## src/rtl/i2c_reg_pkg.sv

```systemverilog
// Shared types for the I2C register-bank arbiter: access op, read-data owner,
// arbiter decision states and the single-entry pending I2C slot.
package i2c_reg_pkg;

    // Default bank geometry; the pending-slot fields are sized from these.
    localparam int REG_ADDR_W = 8;
    localparam int REG_DATA_W = 8;

    typedef enum logic {
        OP_RD = 1'b0,
        OP_WR = 1'b1
    } op_e;

    typedef enum logic {
        OWN_I2C = 1'b0,
        OWN_LOC = 1'b1
    } owner_e;

    typedef enum logic [1:0] {
        ARB_IDLE    = 2'd0,
        ARB_GNT_I2C = 2'd1,
        ARB_GNT_LOC = 2'd2
    } arb_state_e;

    typedef struct packed {
        logic                  valid;
        op_e                   op;
        logic [REG_ADDR_W-1:0] addr;
        logic [REG_DATA_W-1:0] wdata;
    } slot_t;

    // The requester that gets priority after `o` has been granted.
    function automatic owner_e other_owner(input owner_e o);
        return (o == OWN_I2C) ? OWN_LOC : OWN_I2C;
    endfunction

endpackage

```

## src/rtl/i2c_reg_rd_pipe.sv

```systemverilog
// Read-return pipeline. A read issued in decision cycle D carries an owner tag
// through two stages (D+1 alongside the RAM access, D+2 while RAM data is
// valid); the RAM data is then registered into the owner's rdata and the
// owner's rvalid pulses in D+3. The other owner's rdata is left untouched.
module i2c_reg_rd_pipe
    import i2c_reg_pkg::*;
#(
    parameter int DATA_W = REG_DATA_W
) (
    input  logic              clk,
    input  logic              reset,
    input  logic              issue_vld,
    input  owner_e            issue_owner,
    input  logic [DATA_W-1:0] mem_rdata,
    output logic [DATA_W-1:0] i2c_rdata,
    output logic              i2c_rvalid,
    output logic [DATA_W-1:0] loc_rdata,
    output logic              loc_rvalid
);

    logic   s_vld_q [2];
    logic   s_vld_d [2];
    owner_e s_own_q [2];
    owner_e s_own_d [2];

    logic [DATA_W-1:0] rdata_q  [2];
    logic [DATA_W-1:0] rdata_d  [2];
    logic              rvalid_q [2];
    logic              rvalid_d [2];

    // Tag shift: stage 0 follows the decision, stage 1 follows stage 0.
    always_comb begin
        s_vld_d[0] = issue_vld;
        s_own_d[0] = issue_owner;
        s_vld_d[1] = s_vld_q[0];
        s_own_d[1] = s_own_q[0];
    end

    // Tag registers; reset flushes any read still in flight.
    always_ff @(posedge clk) begin
        if (reset) begin
            s_vld_q[0] <= 1'b0;
            s_vld_q[1] <= 1'b0;
            s_own_q[0] <= OWN_I2C;
            s_own_q[1] <= OWN_I2C;
        end else begin
            s_vld_q[0] <= s_vld_d[0];
            s_vld_q[1] <= s_vld_d[1];
            s_own_q[0] <= s_own_d[0];
            s_own_q[1] <= s_own_d[1];
        end
    end

    genvar gi;
    generate
        for (gi = 0; gi < 2; gi++) begin : g_owner
            localparam owner_e OWN = owner_e'(gi);

            // Capture RAM data only when the tag at stage 1 names this owner.
            always_comb begin
                rvalid_d[gi] = s_vld_q[1] && (s_own_q[1] == OWN);
                rdata_d[gi]  = rvalid_d[gi] ? mem_rdata : rdata_q[gi];
            end

            // Per-owner return registers.
            always_ff @(posedge clk) begin
                if (reset) begin
                    rdata_q[gi]  <= '0;
                    rvalid_q[gi] <= 1'b0;
                end else begin
                    rdata_q[gi]  <= rdata_d[gi];
                    rvalid_q[gi] <= rvalid_d[gi];
                end
            end
        end
    endgenerate

    assign i2c_rdata  = rdata_q[0];
    assign i2c_rvalid = rvalid_q[0];
    assign loc_rdata  = rdata_q[1];
    assign loc_rvalid = rvalid_q[1];

endmodule

```

## src/rtl/i2c_reg_arbiter.sv

```systemverilog
// Round-robin arbiter between the non-stallable I2C slave engine (buffered in
// a one-entry pending slot) and the local req/gnt port, driving a single-port
// register RAM through registered outputs.
module i2c_reg_arbiter
    import i2c_reg_pkg::*;
#(
    parameter int                ADDR_W  = REG_ADDR_W,
    parameter int                DATA_W  = REG_DATA_W,
    parameter logic [ADDR_W-1:0] RO_BASE = 8'h80
) (
    input  logic              clk,
    input  logic              reset,
    // I2C slave core side
    input  logic              i2c_wr_stb,
    input  logic              i2c_rd_stb,
    input  logic [ADDR_W-1:0] i2c_addr,
    input  logic [DATA_W-1:0] i2c_wdata,
    output logic [DATA_W-1:0] i2c_rdata,
    output logic              i2c_rvalid,
    output logic              i2c_overrun,
    output logic              i2c_proto_err,
    // Local fabric side
    input  logic              loc_req,
    input  logic              loc_we,
    input  logic [ADDR_W-1:0] loc_addr,
    input  logic [DATA_W-1:0] loc_wdata,
    output logic              loc_gnt,
    output logic [DATA_W-1:0] loc_rdata,
    output logic              loc_rvalid,
    // Register RAM side
    output logic              mem_en,
    output logic              mem_we,
    output logic [ADDR_W-1:0] mem_addr,
    output logic [DATA_W-1:0] mem_wdata,
    input  logic [DATA_W-1:0] mem_rdata
);

    slot_t      slot_q, slot_d;
    owner_e     rr_q, rr_d;          // requester that has priority on contention
    arb_state_e arb_state;

    logic overrun_q, overrun_d;
    logic proto_err_q, proto_err_d;

    logic              mem_en_q, mem_en_d;
    logic              mem_we_q, mem_we_d;
    logic [ADDR_W-1:0] mem_addr_q, mem_addr_d;
    logic [DATA_W-1:0] mem_wdata_q, mem_wdata_d;

    logic   rd_issue;
    owner_e rd_owner;
    logic   gnt_i2c;
    logic   strobe;
    logic   slot_ro;

    assign strobe  = i2c_wr_stb | i2c_rd_stb;
    assign slot_ro = (slot_q.addr >= RO_BASE);

    // Decision for this cycle: lone candidate wins, otherwise rr_q picks.
    always_comb begin
        arb_state = ARB_IDLE;
        if (slot_q.valid && loc_req) begin
            arb_state = (rr_q == OWN_I2C) ? ARB_GNT_I2C : ARB_GNT_LOC;
        end else if (slot_q.valid) begin
            arb_state = ARB_GNT_I2C;
        end else if (loc_req) begin
            arb_state = ARB_GNT_LOC;
        end
    end

    assign gnt_i2c = (arb_state == ARB_GNT_I2C);
    assign loc_gnt = (arb_state == ARB_GNT_LOC);

    // Priority flips to the other requester after every grant.
    always_comb begin
        rr_d = rr_q;
        if (arb_state == ARB_GNT_I2C) begin
            rr_d = other_owner(OWN_I2C);
        end else if (arb_state == ARB_GNT_LOC) begin
            rr_d = other_owner(OWN_LOC);
        end
    end

    // Pending slot: cleared when granted, overwritten by any new strobe; a
    // write wins over a simultaneous read. Sticky error flags accumulate here.
    always_comb begin
        slot_d      = slot_q;
        overrun_d   = overrun_q;
        proto_err_d = proto_err_q;
        if (gnt_i2c) begin
            slot_d.valid = 1'b0;
        end
        if (strobe) begin
            slot_d.valid = 1'b1;
            slot_d.op    = i2c_wr_stb ? OP_WR : OP_RD;
            slot_d.addr  = i2c_addr;
            slot_d.wdata = i2c_wdata;
            if (slot_q.valid && !gnt_i2c) begin
                overrun_d = 1'b1;
            end
            if (i2c_wr_stb && i2c_rd_stb) begin
                proto_err_d = 1'b1;
            end
            if (i2c_wr_stb && (i2c_addr >= RO_BASE)) begin
                proto_err_d = 1'b1;
            end
        end
    end

    // RAM command for D+1 and read tag for the return pipeline. An I2C write
    // into the read-only region becomes a harmless dummy read with no return.
    always_comb begin
        mem_en_d    = 1'b0;
        mem_we_d    = 1'b0;
        mem_addr_d  = mem_addr_q;
        mem_wdata_d = mem_wdata_q;
        rd_issue    = 1'b0;
        rd_owner    = OWN_I2C;
        case (arb_state)
            ARB_GNT_I2C: begin
                mem_en_d    = 1'b1;
                mem_we_d    = (slot_q.op == OP_WR) && !slot_ro;
                mem_addr_d  = slot_q.addr;
                mem_wdata_d = slot_q.wdata;
                rd_issue    = (slot_q.op == OP_RD);
                rd_owner    = OWN_I2C;
            end
            ARB_GNT_LOC: begin
                mem_en_d    = 1'b1;
                mem_we_d    = loc_we;
                mem_addr_d  = loc_addr;
                mem_wdata_d = loc_wdata;
                rd_issue    = !loc_we;
                rd_owner    = OWN_LOC;
            end
            default: begin
            end
        endcase
    end

    // State and RAM-port registers; reset drops the pending access.
    always_ff @(posedge clk) begin
        if (reset) begin
            slot_q      <= '0;
            rr_q        <= OWN_I2C;
            overrun_q   <= 1'b0;
            proto_err_q <= 1'b0;
            mem_en_q    <= 1'b0;
            mem_we_q    <= 1'b0;
            mem_addr_q  <= '0;
            mem_wdata_q <= '0;
        end else begin
            slot_q      <= slot_d;
            rr_q        <= rr_d;
            overrun_q   <= overrun_d;
            proto_err_q <= proto_err_d;
            mem_en_q    <= mem_en_d;
            mem_we_q    <= mem_we_d;
            mem_addr_q  <= mem_addr_d;
            mem_wdata_q <= mem_wdata_d;
        end
    end

    assign mem_en        = mem_en_q;
    assign mem_we        = mem_we_q;
    assign mem_addr      = mem_addr_q;
    assign mem_wdata     = mem_wdata_q;
    assign i2c_overrun   = overrun_q;
    assign i2c_proto_err = proto_err_q;

    i2c_reg_rd_pipe #(
        .DATA_W (DATA_W)
    ) u_rd_pipe (
        .clk         (clk),
        .reset       (reset),
        .issue_vld   (rd_issue),
        .issue_owner (rd_owner),
        .mem_rdata   (mem_rdata),
        .i2c_rdata   (i2c_rdata),
        .i2c_rvalid  (i2c_rvalid),
        .loc_rdata   (loc_rdata),
        .loc_rvalid  (loc_rvalid)
    );

endmodule
```

## config.mk

```make
export PLATFORM = asap7
export DESIGN_NAME = i2c_reg_arbiter
export DESIGN_NICKNAME = d
export VERILOG_FILES = /design/src/rtl/i2c_reg_pkg.sv /design/src/rtl/i2c_reg_rd_pipe.sv /design/src/rtl/i2c_reg_arbiter.sv
export SDC_FILE = /design/constraint.sdc
export NUM_CORES = 1
export LEC_CHECK = 0
export BUFFER_PORTS_ARGS = -buffer_cell BUFx4_ASAP7_75t_R
export CAP_MARGIN = 20
export CORE_MARGIN = 1
export CORE_UTILIZATION = 48
export CORNER = BC
export DETAILED_ROUTE_END_ITERATION = 7
export PLACE_DENSITY_LB_ADDON = 0.25
export SLEW_MARGIN = 15
export SYNTH_ARGS = -nofsm -noshare
export SYNTH_HDL_FRONTEND = slang
export SYNTH_SLANG_ARGS = --single-unit
```

## constraint.sdc

```tcl
# times in ps, capacitances in fF
create_clock -name clk -period 140 [get_ports clk]
set_input_delay 21 -clock clk [delete_from_list [all_inputs] [get_ports clk]]
set_output_delay 21 -clock clk [all_outputs]
set_load 1 [all_outputs]
```

==> impl_metrics.csv, run 1 <==
group,metric,value,unit
layout,antennaDiodeCount,0,
detailed_routing,routedLengthm2,281,um
placement,port_buffers,84,
synth,ys.flop_type,"DFFHQNx1",
clock_network,h-tree-depth,3,
layout,utilization,0.747,
sta,skew,3.51,ps
synth,synth_area_leaders,"DFFHQNx1 49%, OA211x2 10%, NAND2x1 6.5%",
power_and_ir_drop,sw_frac_of_total,0.244,
power_and_ir_drop,leakagePower,34.8,nW
sta,finalSetupViolCount,10,
critical_path,endpoint_kind,"primary output",
layout,drive_gt1_frac,0.597,
critical_path,path_class,"reg2out",
power_and_ir_drop,seq_power_share,0.438,
detailed_routing,ant_nets,0,
critical_path,critPathMaxFanout,3,
synth,synth_largest_area_cell,"DFFHQNx1",
detailed_routing,wire_per_inst,1.59,um
floorplanning,core,72.3,um^2
clock_network,clockBufferDepth,2,
floorplanning,die_area,114,um^2
power_and_ir_drop,switching_power,0.000404,W
clock_network,cts.sink_count,61,
clock_network,cts_tree,"built",
power_and_ir_drop,finalPower,0.00166,W
sta,hold_viol_final,0,
critical_path,path_delay_family,"flip-flops",
detailed_routing,via_count,2883,
global_route,grt_pass1_wl,1200,um
sta,fin_tns_setup,-68.0,ps
detailed_routing,vias_per_cell,5.99,
sta,worst_pin_slew,54.9,ps
global_route,track_usage,0.0826,
critical_path,cp-start-kind,"register",
floorplanning,rows,31,
clock_network,numCtsBuffers,9,
floorplanning,start_util,0.500,
worst_hold_path,hold_class,"in2reg",
synth,ys_seq_area_frac,0.492,
synth,synth_cell_types,24,
synth,synth_most_common_cell,"DFFHQNx1",
synth,syn_area,36.2,um^2
critical_path,crit_slowest_cell,"DFFHQNx1",
global_route,first_global_vias,2813,
layout,area_growth,49.4,%
clock_network,clk_pin_slew,25,ps
floorplanning,boundaryPins,85,
layout,regArea,17.8,um^2
run_status,status,"complete, but fails checks",
synth,synthTopCellsByCount,"61 x DFFHQNx1, 43 x INVx1, 31 x OA211x2",
power_and_ir_drop,pwr_density_cell,30700,mW/mm^2
synth,synth_warnings,1,
placement,hpwlAfterDp,536,um
layout,multi_input_area,14.7,um^2
sta,maxSlewViolCount,0,
critical_path,crit_path_max_incr_delay,45,ps
detailed_routing,dr.first_iter.drc_count,46,
run,max_cap_viol_count,0,
run_status,violations,"setup timing",
critical_path,critPathBufInv,3,
detailed_routing,wl_m4,80,um
global_route,grt_max_degree,19,
sta,relSlewSlack,0.828,
sta,fmax,6260,MHz
sta,rsz0062_at_grt,"true",
detailed_routing,routed_wl,767,um
power_and_ir_drop,combPwrFrac,0.194,
synth,async_flop_share,0,
global_route,overflow,0,
floorplanning,die-width,10.7,um
floorplanning,die_y,10.7,um
synth,synth_top_area_share,0.492,
clock_network,clock_latency,45,ps
detailed_routing,drc,0,
power_and_ir_drop,internal_power,0.00125,W
layout,fill_cells,351,
critical_path,crit_arrival,139,ps
clock_network,cts-root-buf,"BUFx2",
power_and_ir_drop,clkPwrFrac,0.368,
layout,finalNetCount,460,
critical_path,critical_path.cell_chain,"INVx2 -> OAI21x1 -> INVx3 -> BUFx6f",
synth,ys_seq_elements,61,
sta,post-route-period-util,1.14,
power_and_ir_drop,peakVddDrop,12.3,mV
sta,fin_ws,-19.6,ps
sta,fin_crit,160,ps
detailed_routing,m3WireLength,359,um
synth,syn_inst,256,
detailed_routing,first_pass_iters,2,
placement,gp_congestion,0.542,
critical_path,required,119,ps
synth,synth_nets,302,
synth,syn_avg_cell_area,0.141,um^2
## tightest hold or removal path, stage by stage
cell    delay (ps)
BUFx4           16
INVx2            9
OA21x2          14
## worst paths after layout
path | cells past startpoint | to | from | slack, ps
setup / recovery | 4 | loc_gnt | rr_q | -20
hold / removal | 3 | i2c_proto_err | reset | 3
setup reg to reg | 6 | mem_addr[5] | rr_q | -11
hold reg to reg | 1 | u_rd_pipe.s_own_q[0][1] | u_rd_pipe.s_own_q[0][0] | 31
## state kept, by name, indices dropped and copies added (netlist names)
signal              count
i2c_overrun             1
i2c_proto_err           1
mem_en                  1
u_rd_pipe.s_vld_q       2
mem_we                  1
rr_q                    1
u_rd_pipe.rdata_q      16
u_rd_pipe.s_own_q       2
u_rd_pipe.rvalid_q      2
mem_addr                8
slot_q                 18
mem_wdata               8
## metrics by stage
step,instance area (um^2),setup WS [ps],instances,hold slack [ps]
after CTS,51.8,-21.0,457,0.104
final,54.0,-19.6,481,2.51
after detailed placement,46.9,-2.42,403,33.3
after floorplan,36.2,3.38,256,17.1
after global placement,46.9,-0.465,403,33.3
after global routing,54.0,-25.2,481,0.544
## logic make-up (layout without fill, tap and decap cells)
family	count (synthesis)	count (layout)	share of synthesized area
AOI/OAI and AO/OA	83	83	0.284
buffers and inverters	64	227	0.103
DFF	61	61	0.492
and+or+nand+nor	48	48	0.121
## routing by layer
metal,vias up,part of all wire,track usage
M7,-,0,0
M6,0,0,0
M5,0,0.060,0.0371
M4,59,0.10,0.0426
M3,165,0.47,0.158
M2,1486,0.37,0.169
M1,1173,-,-
## what timing repair did
item	in CTS	in global routing
pin swaps	1	6
hold buffers	36	3
hold endpoints to repair	43	3
gates cloned	0	1
resized for setup	3	8
setup endpoints to repair	9	39
setup buffers	2	20
## power groups by stage
stage / Combinational (W) / Clock [W] / Sequential, W
floorplan: 0.000153 / 0 / 0.000749
global placement: 0.000264 / 0 / 0.000754
detailed placement: 0.000266 / 0 / 0.000753
CTS: 0.000294 / 0.000612 / 0.000728
global route: 0.000334 / 0.000636 / 0.000729
finish: 0.000321 / 0.000610 / 0.000726
## cell type report
class,count,share of cell area
clock buffer,13,0.0348
clock inverter,3,0.00405
sequential,61,0.329
timing repair buffer,164,0.287
inverter,47,0.0397
tap,62,0.0335
multi-input combinational,131,0.272
## cells in the final DEF (no fill, tap or decap), drive strengths merged
master,instances
OAI22,4
OA21,20
AO21,11
INV,50
AOI21,3
AND2,10
DFFHQN,61
AND3,3
OA211,31
OR2,1
OAI21,1
NAND2,27
OR3,1
NOR2,6
BUF,177
AOI221,11
AO222,2
Power figures use the tool's default switching activity.
==> run 2: changes to the inputs <==
- ABC_AREA: unset -> 1
- CTS_BUF_LIST: unset -> BUFx8_ASAP7_75t_R
==> run 2 against run 1 <==
Against the previous run:
- the run still ends with setup timing unresolved
- flip-flop and latch count stayed put
- cell count is 1.5% lower
- highest routed layer unchanged
- clock skew is 1.8 ps lower
- worst hold slack worse by 1.7 ps
- largest power group unchanged
==> impl_metrics.csv, run 2 <==
group,metric,value,unit
clock_network,clock_latency,39,ps
synth,synth_nets,351,
floorplanning,rows,33,
detailed_routing,first_pass_iters,4,
layout,final_cell_mix,"83 x BUFx4, 75 x INVx1, 60 x DFFHQNx1",
critical_path,cp-start-kind,"register",
detailed_routing,routed_wl,697,um
synth,synth_cell_types,24,
floorplanning,die_area,125,um^2
synth,async_flop_share,0,
clock_network,cts.sink_count,61,
sta,worst_pin_slew,54.0,ps
detailed_routing,via_count,2669,
detailed_routing,drc,0,
synth,synth_largest_area_cell,"DFFHQNx1",
layout,final_common_cell,"BUFx4",
sta,fin_tns_setup,-40.6,ps
synth,ys.flop_type,"DFFHQNx1",
clock_network,numCtsBuffers,9,
layout,top_register,"slot_q",
clock_network,clk_pin_slew,11,ps
sta,fin_crit,157,ps
placement,port_buffers,84,
clock_network,cts-root-buf,"BUFx8",
synth,synth_area_leaders,"DFFHQNx1 44%, AOI21x1 12%, OAI21x1 9.8%",
layout,finalNetCount,451,
floorplanning,start_util,0.498,
floorplanning,die_y,11.2,um
sta,fin_ws,-17.3,ps
clock_network,clockBufferDepth,2,
global_route,first_global_vias,2705,
layout,drive_gt1_frac,0.365,
critical_path,path_class,"reg2out",
clock_network,cts_tree,"built",
critical_path,required,119,ps
critical_path,critPathMaxFanout,2,
sta,maxSlewViolCount,0,
synth,synth_most_common_cell,"INVx1",
sta,hold_viol_final,0,
layout,reg.largest.list,"slot_q: 18 flops, u_rd_pipe.rdata_q: 16 flops",
synth,syn_avg_cell_area,0.133,um^2
synth,synth_top_area_share,0.439,
synth,ys_seq_area_frac,0.439,
sta,fmax,6360,MHz
detailed_routing,ant_nets,0,
run_status,status,"complete, but fails checks",
worst_hold_path,hold_class,"in2reg",
global_route,grt_max_degree,26,
run,max_cap_viol_count,0,
layout,area_growth,32.6,%
sta,skew,1.72,ps
floorplanning,boundaryPins,85,
synth,syn_inst,305,
clock_network,cts.hold.buffers_added,0,
layout,utilization,0.661,
critical_path,endpoint_kind,"primary output",
detailed_routing,wl_m4,66,um
critical_path,crit_arrival,136,ps
detailed_routing,dr.first_iter.drc_count,53,
sta,post-route-period-util,1.12,
floorplanning,core,81.3,um^2
clock_network,h-tree-depth,3,
detailed_routing,wire_per_inst,1.47,um
detailed_routing,routedLengthm2,275,um
worst_hold_path,hold_path_depth,3,
sta,finalSetupViolCount,9,
power_and_ir_drop,pwr_density_cell,30100,mW/mm^2
layout,final_cells,474,
detailed_routing,vias_per_cell,5.63,
placement,gp_congestion,0.505,
layout,largest_reg_flops,18,
placement,dp.cells,455,
layout,antennaDiodeCount,0,
floorplanning,die-width,11.2,um
critical_path,rr_worst_depth,6,
global_route,overflow,0,
power_and_ir_drop,leakagePower,31.0,nW
power_and_ir_drop,peakVddDrop,9.35,mV
placement,hpwlAfterDp,552,um
synth,synth_warnings,1,
power_and_ir_drop,finalPower,0.00162,W
global_route,track_usage,0.0742,
synth,synthTopCellsByCount,"75 x INVx1, 61 x DFFHQNx1, 41 x AOI21x1",
global_route,grt_pass1_wl,1190,um
synth,ys_seq_elements,61,
detailed_routing,m3WireLength,311,um
run_status,violations,"setup timing",
sta,rsz0062_at_grt,"true",
sta,relSlewSlack,0.831,
synth,syn_area,40.5,um^2
[run 2: path summary, 6_finish.rpt]
| kind | from | endpoint | slack [ps] |
|---|---|---|---|
| worst max-delay path | slot_q[17] | loc_gnt | -17 |
| worst max register to register | slot_q[17] | mem_addr[0] | -4 |
| worst min register to register | u_rd_pipe.s_vld_q[0][0] | u_rd_pipe.s_vld_q[0][1] | 32 |
| worst min-delay path | i2c_wdata[1] | slot_q[1] | 0.8 |
[run 2: kinds of logic (layout without fill, tap and decap cells)]
kind of cell,Yosys count,count (layout),share of synthesized area
flops,61,61,0.439
simple gates,44,45,0.115
buf+inv,94,196,0.134
compound gates,106,106,0.312
[run 2: per-stage QoR]
stage | hold WS [ps] | instance area (um^2) | setup WS (ps)
6_report | 0.835 | 53.7 | -17.3
5_1_grt | 0.0688 | 53.7 | -21.0
4_1_cts | 0.301 | 53.6 | -17.8
3_5_place_dp | 33.0 | 51.1 | -0.668
3_3_place_gp | 33.1 | 51.1 | 0.298
2_1_floorplan | 23.8 | 40.5 | -2.46
[run 2: final cells by class]
cell class / instances / area, um^2
fill: 427 / 27.6
sequential: 61 / 17.8
multi-input combinational: 151 / 17.4
timing repair buffer: 104 / 10.9
inverter: 78 / 3.60
clock buffer: 11 / 1.92
tap: 66 / 1.92
clock inverter: 3 / 0.160
[run 2: worst max-delay path, cell delays in order (launching register included)]
cell,delay (ps)
DFFHQNx2,53
INVx8,8
AOI21x1,10
BUFx6f,16
BUFx6f,11
[run 2: routing by layer]
layer | global-route usage | up-vias | share of wire
M1 | - | 1155 | -
M2 | 0.158 | 1335 | 0.39
M3 | 0.136 | 132 | 0.45
M4 | 0.0334 | 47 | 0.095
M5 | 0.0384 | 0 | 0.062
M6 | 0 | 0 | 0
M7 | 0 | - | 0
[run 2: report_power, final]
| part | switching, W | internal, W | total (W) |
|---|---|---|---|
| logic | 0.000147 | 0.000147 | 0.000294 |
| registers | 0.0000244 | 0.000706 | 0.000731 |
| clock network | 0.000235 | 0.000359 | 0.000594 |
| total | 0.000406 | 0.00121 | 0.00162 |
[run 2: repair_timing]
item	in CTS	in global routing
setup buffers	4	2
gates cloned	0	1
setup endpoints to repair	1	19
pin swaps	2	4
gates resized for setup	4	2
==> run 3: changes to the inputs <==
- ABC_AREA: 1 -> unset
- ABC_CLOCK_PERIOD_IN_PS: unset -> 140
- CORE_ASPECT_RATIO: unset -> 1.75
==> run 3 against run 2 <==
Against the previous run:
- the flow still finishes with violations (setup timing)
- setup slack better by 9.8 ps
- clock skew is 0.073 ps higher
- global-route usage is 0.73 points higher
- power is 1.1% lower
- largest cell class unchanged
- flip-flop and latch count stayed put
- highest routed layer unchanged
- count of clock-buffer cells in the layout is 1 lower
- core utilization is 2.0 points higher
- combinational power is 6% lower
- critical path depth is 1 higher
- sequential power is 0.5% higher
- design area is 6.2% lower
- worst hold slack better by 1.3 ps
==> impl_metrics.csv, run 3 (synthesized netlist as in run 1, its figures left out) <==
group,metric,value,unit
power_and_ir_drop,switching_power,0.000386,W
detailed_routing,top_layer,"M5",
detailed_routing,vias_per_cell,5.96,
sta,skew,1.79,ps
global_route,overflow,0,
detailed_routing,via_count,2677,
global_route,track_usage,0.0815,
floorplanning,core,74.1,um^2
critical_path,critPathMaxFanout,6,
power_and_ir_drop,peakVddDrop,7.98,mV
sta,maxSlewViolCount,0,
critical_path,rr_endpoint,"mem_addr[3]",
detailed_routing,dr.first_iter.drc_count,31,
floorplanning,rows,42,
layout,fin_area,50.4,um^2
run_status,violations,"setup timing",
clock_network,cts_tree,"built",
power_and_ir_drop,seq_power_share,0.459,
layout,finalNetCount,406,
sta,relSlewSlack,0.829,
global_route,grt_pass1_wl,1190,um
critical_path,path_class,"reg2reg",
layout,fill_cells,411,
floorplanning,die_area,115,um^2
critical_path,rrSetupSlack,-8,ps
global_route,grt_max_degree,25,
layout,drive_gt1_frac,0.532,
critical_path,endpoint_kind,"register",
placement,place_area,47.2,um^2
power_and_ir_drop,combPwrFrac,0.173,
power_and_ir_drop,leakagePower,30.9,nW
worst_hold_path,worst_hold_startpoint,"loc_wdata[0]",
power_and_ir_drop,finalPower,0.00160,W
critical_path,cp-start-kind,"register",
detailed_routing,m3WireLength,367,um
run,max_cap_viol_count,0,
power_and_ir_drop,pwr_density_cell,31800,mW/mm^2
worst_hold_path,hold_class,"in2reg",
detailed_routing,wl_m4,55,um
worst_hold_path,hold_path_depth,2,
placement,port_buffers,84,
sta,fin_tns_setup,-35.8,ps
sta,worst_pin_slew,54.8,ps
layout,reg.largest.list,"slot_q: 18 flops, u_rd_pipe.rdata_q: 16 flops",
sta,rsz0062_at_grt,"true",
floorplanning,die-width,8.56,um
placement,dp_slack,-5.26,ps
global_route,first_global_vias,2695,
sta,post-route-period-util,1.05,
floorplanning,boundaryPins,85,
clock_network,cts-root-buf,"BUFx8",
layout,antennaDiodeCount,0,
layout,multi_input_area,14.7,um^2
sta,hold_viol_final,0,
power_and_ir_drop,internal_power,0.00122,W
critical_path,r2r-start,"slot_q[17]",
worst_hold_path,whs_endpoint,"mem_wdata[0]",
clock_network,clk_pin_slew,11,ps
layout,area_growth,39.4,%
detailed_routing,drc,0,
critical_path,crit_arrival,174,ps
placement,hpwlAfterDp,553,um
sta,finalSetupViolCount,13,
clock_network,clockBufferDepth,2,
layout,largest_reg_flops,18,
layout,utilization,0.680,
critical_path,rr_worst_depth,5,
sta,fin_crit,148,ps
clock_network,numCtsBuffers,9,
floorplanning,start_util,0.488,
power_and_ir_drop,clkPwrFrac,0.368,
clock_network,clock_latency,39,ps
detailed_routing,first_pass_iters,3,
layout,regArea,17.8,um^2
detailed_routing,routed_wl,729,um
layout,final_cell_mix,"83 x BUFx4, 60 x DFFHQNx1, 45 x INVx1",
placement,gp_congestion,0.538,
sta,fin_ws,-7.50,ps
power_and_ir_drop,sw_frac_of_total,0.241,
critical_path,required,166,ps
run_status,status,"complete, but fails checks",
detailed_routing,routedLengthm2,250,um
detailed_routing,wire_per_inst,1.62,um
sta,fmax,6780,MHz
layout,final_common_cell,"BUFx4",
clock_network,cts.sink_count,61,
clock_network,h-tree-depth,3,
layout,top_register,"slot_q",
detailed_routing,ant_nets,0,
floorplanning,die_y,13.5,um
==> run 3: changes by cell type in the layout (fill, tap and decap cells not counted), sizes merged, moves of 15 or more <==
cell	change
NOR2	-15
NAND2	+20
OAI21	-33
AOI21	-38
OA211	+30
INV	-28
==> run 3: layout make-up <==
class / instances / share of cell area
Multi-Input combinational cell: 131 / 0.292
Clock inverter: 6 / 0.00723
Sequential cell: 61 / 0.353
Tap cell: 84 / 0.0486
Timing Repair Buffer: 110 / 0.222
Clock buffer: 10 / 0.0347
Inverter: 47 / 0.0425
==> run 3: timing repair <==
item	4_1_cts	5_1_grt
setup buffers	3	4
endpoints found under the setup margin	3	15
hold buffers	1	2
resized for setup	4	0
endpoints found under the hold margin	1	2
pin swaps	3	1
==> run 3: worst max-delay path: stages (launching register included) <==
cell	delay [ps]
DFFHQNx2	44
BUFx3	21
AO21x1	22
BUFx3	19
OA21x2	18
AOI221x1	10
==> run 3: per-layer routing <==
metal / vias up / track usage
M7: - / 0
M6: 0 / 0
M5: 0 / 0.0529
M4: 52 / 0.0334
M3: 142 / 0.169
M2: 1418 / 0.145
M1: 1065 / -
==> run 3: metrics by stage <==
step	hold slack, ps	instances
finish	2.18	449
global route	0.271	449
floorplan	17.1	256
CTS	0.409	443
global placement	33.0	423
detailed placement	33.2	423
==> run 3: worst max path at each step <==
stage	start	depth (start not counted)	to	slack, ps
after floorplan	rr_q	5	mem_we	3
after global placement	slot_q[17]	3	mem_wdata[3]	-3
after detailed placement	slot_q[17]	3	mem_wdata[4]	-5
after CTS	rr_q	4	loc_gnt	-8
after global routing	rr_q	4	loc_gnt	-11
final	slot_q[17]	5	mem_addr[3]	-8
==> run 3: power by group through the flow <==
| stage | clock, W | combinational (W) | sequential (W) |
|---|---|---|---|
| after floorplan | 0 | 0.000153 | 0.000749 |
| after global placement | 0 | 0.000260 | 0.000754 |
| after detailed placement | 0 | 0.000263 | 0.000754 |
| after CTS | 0.000596 | 0.000271 | 0.000736 |
| after global routing | 0.000622 | 0.000289 | 0.000737 |
| final | 0.000589 | 0.000277 | 0.000735 |
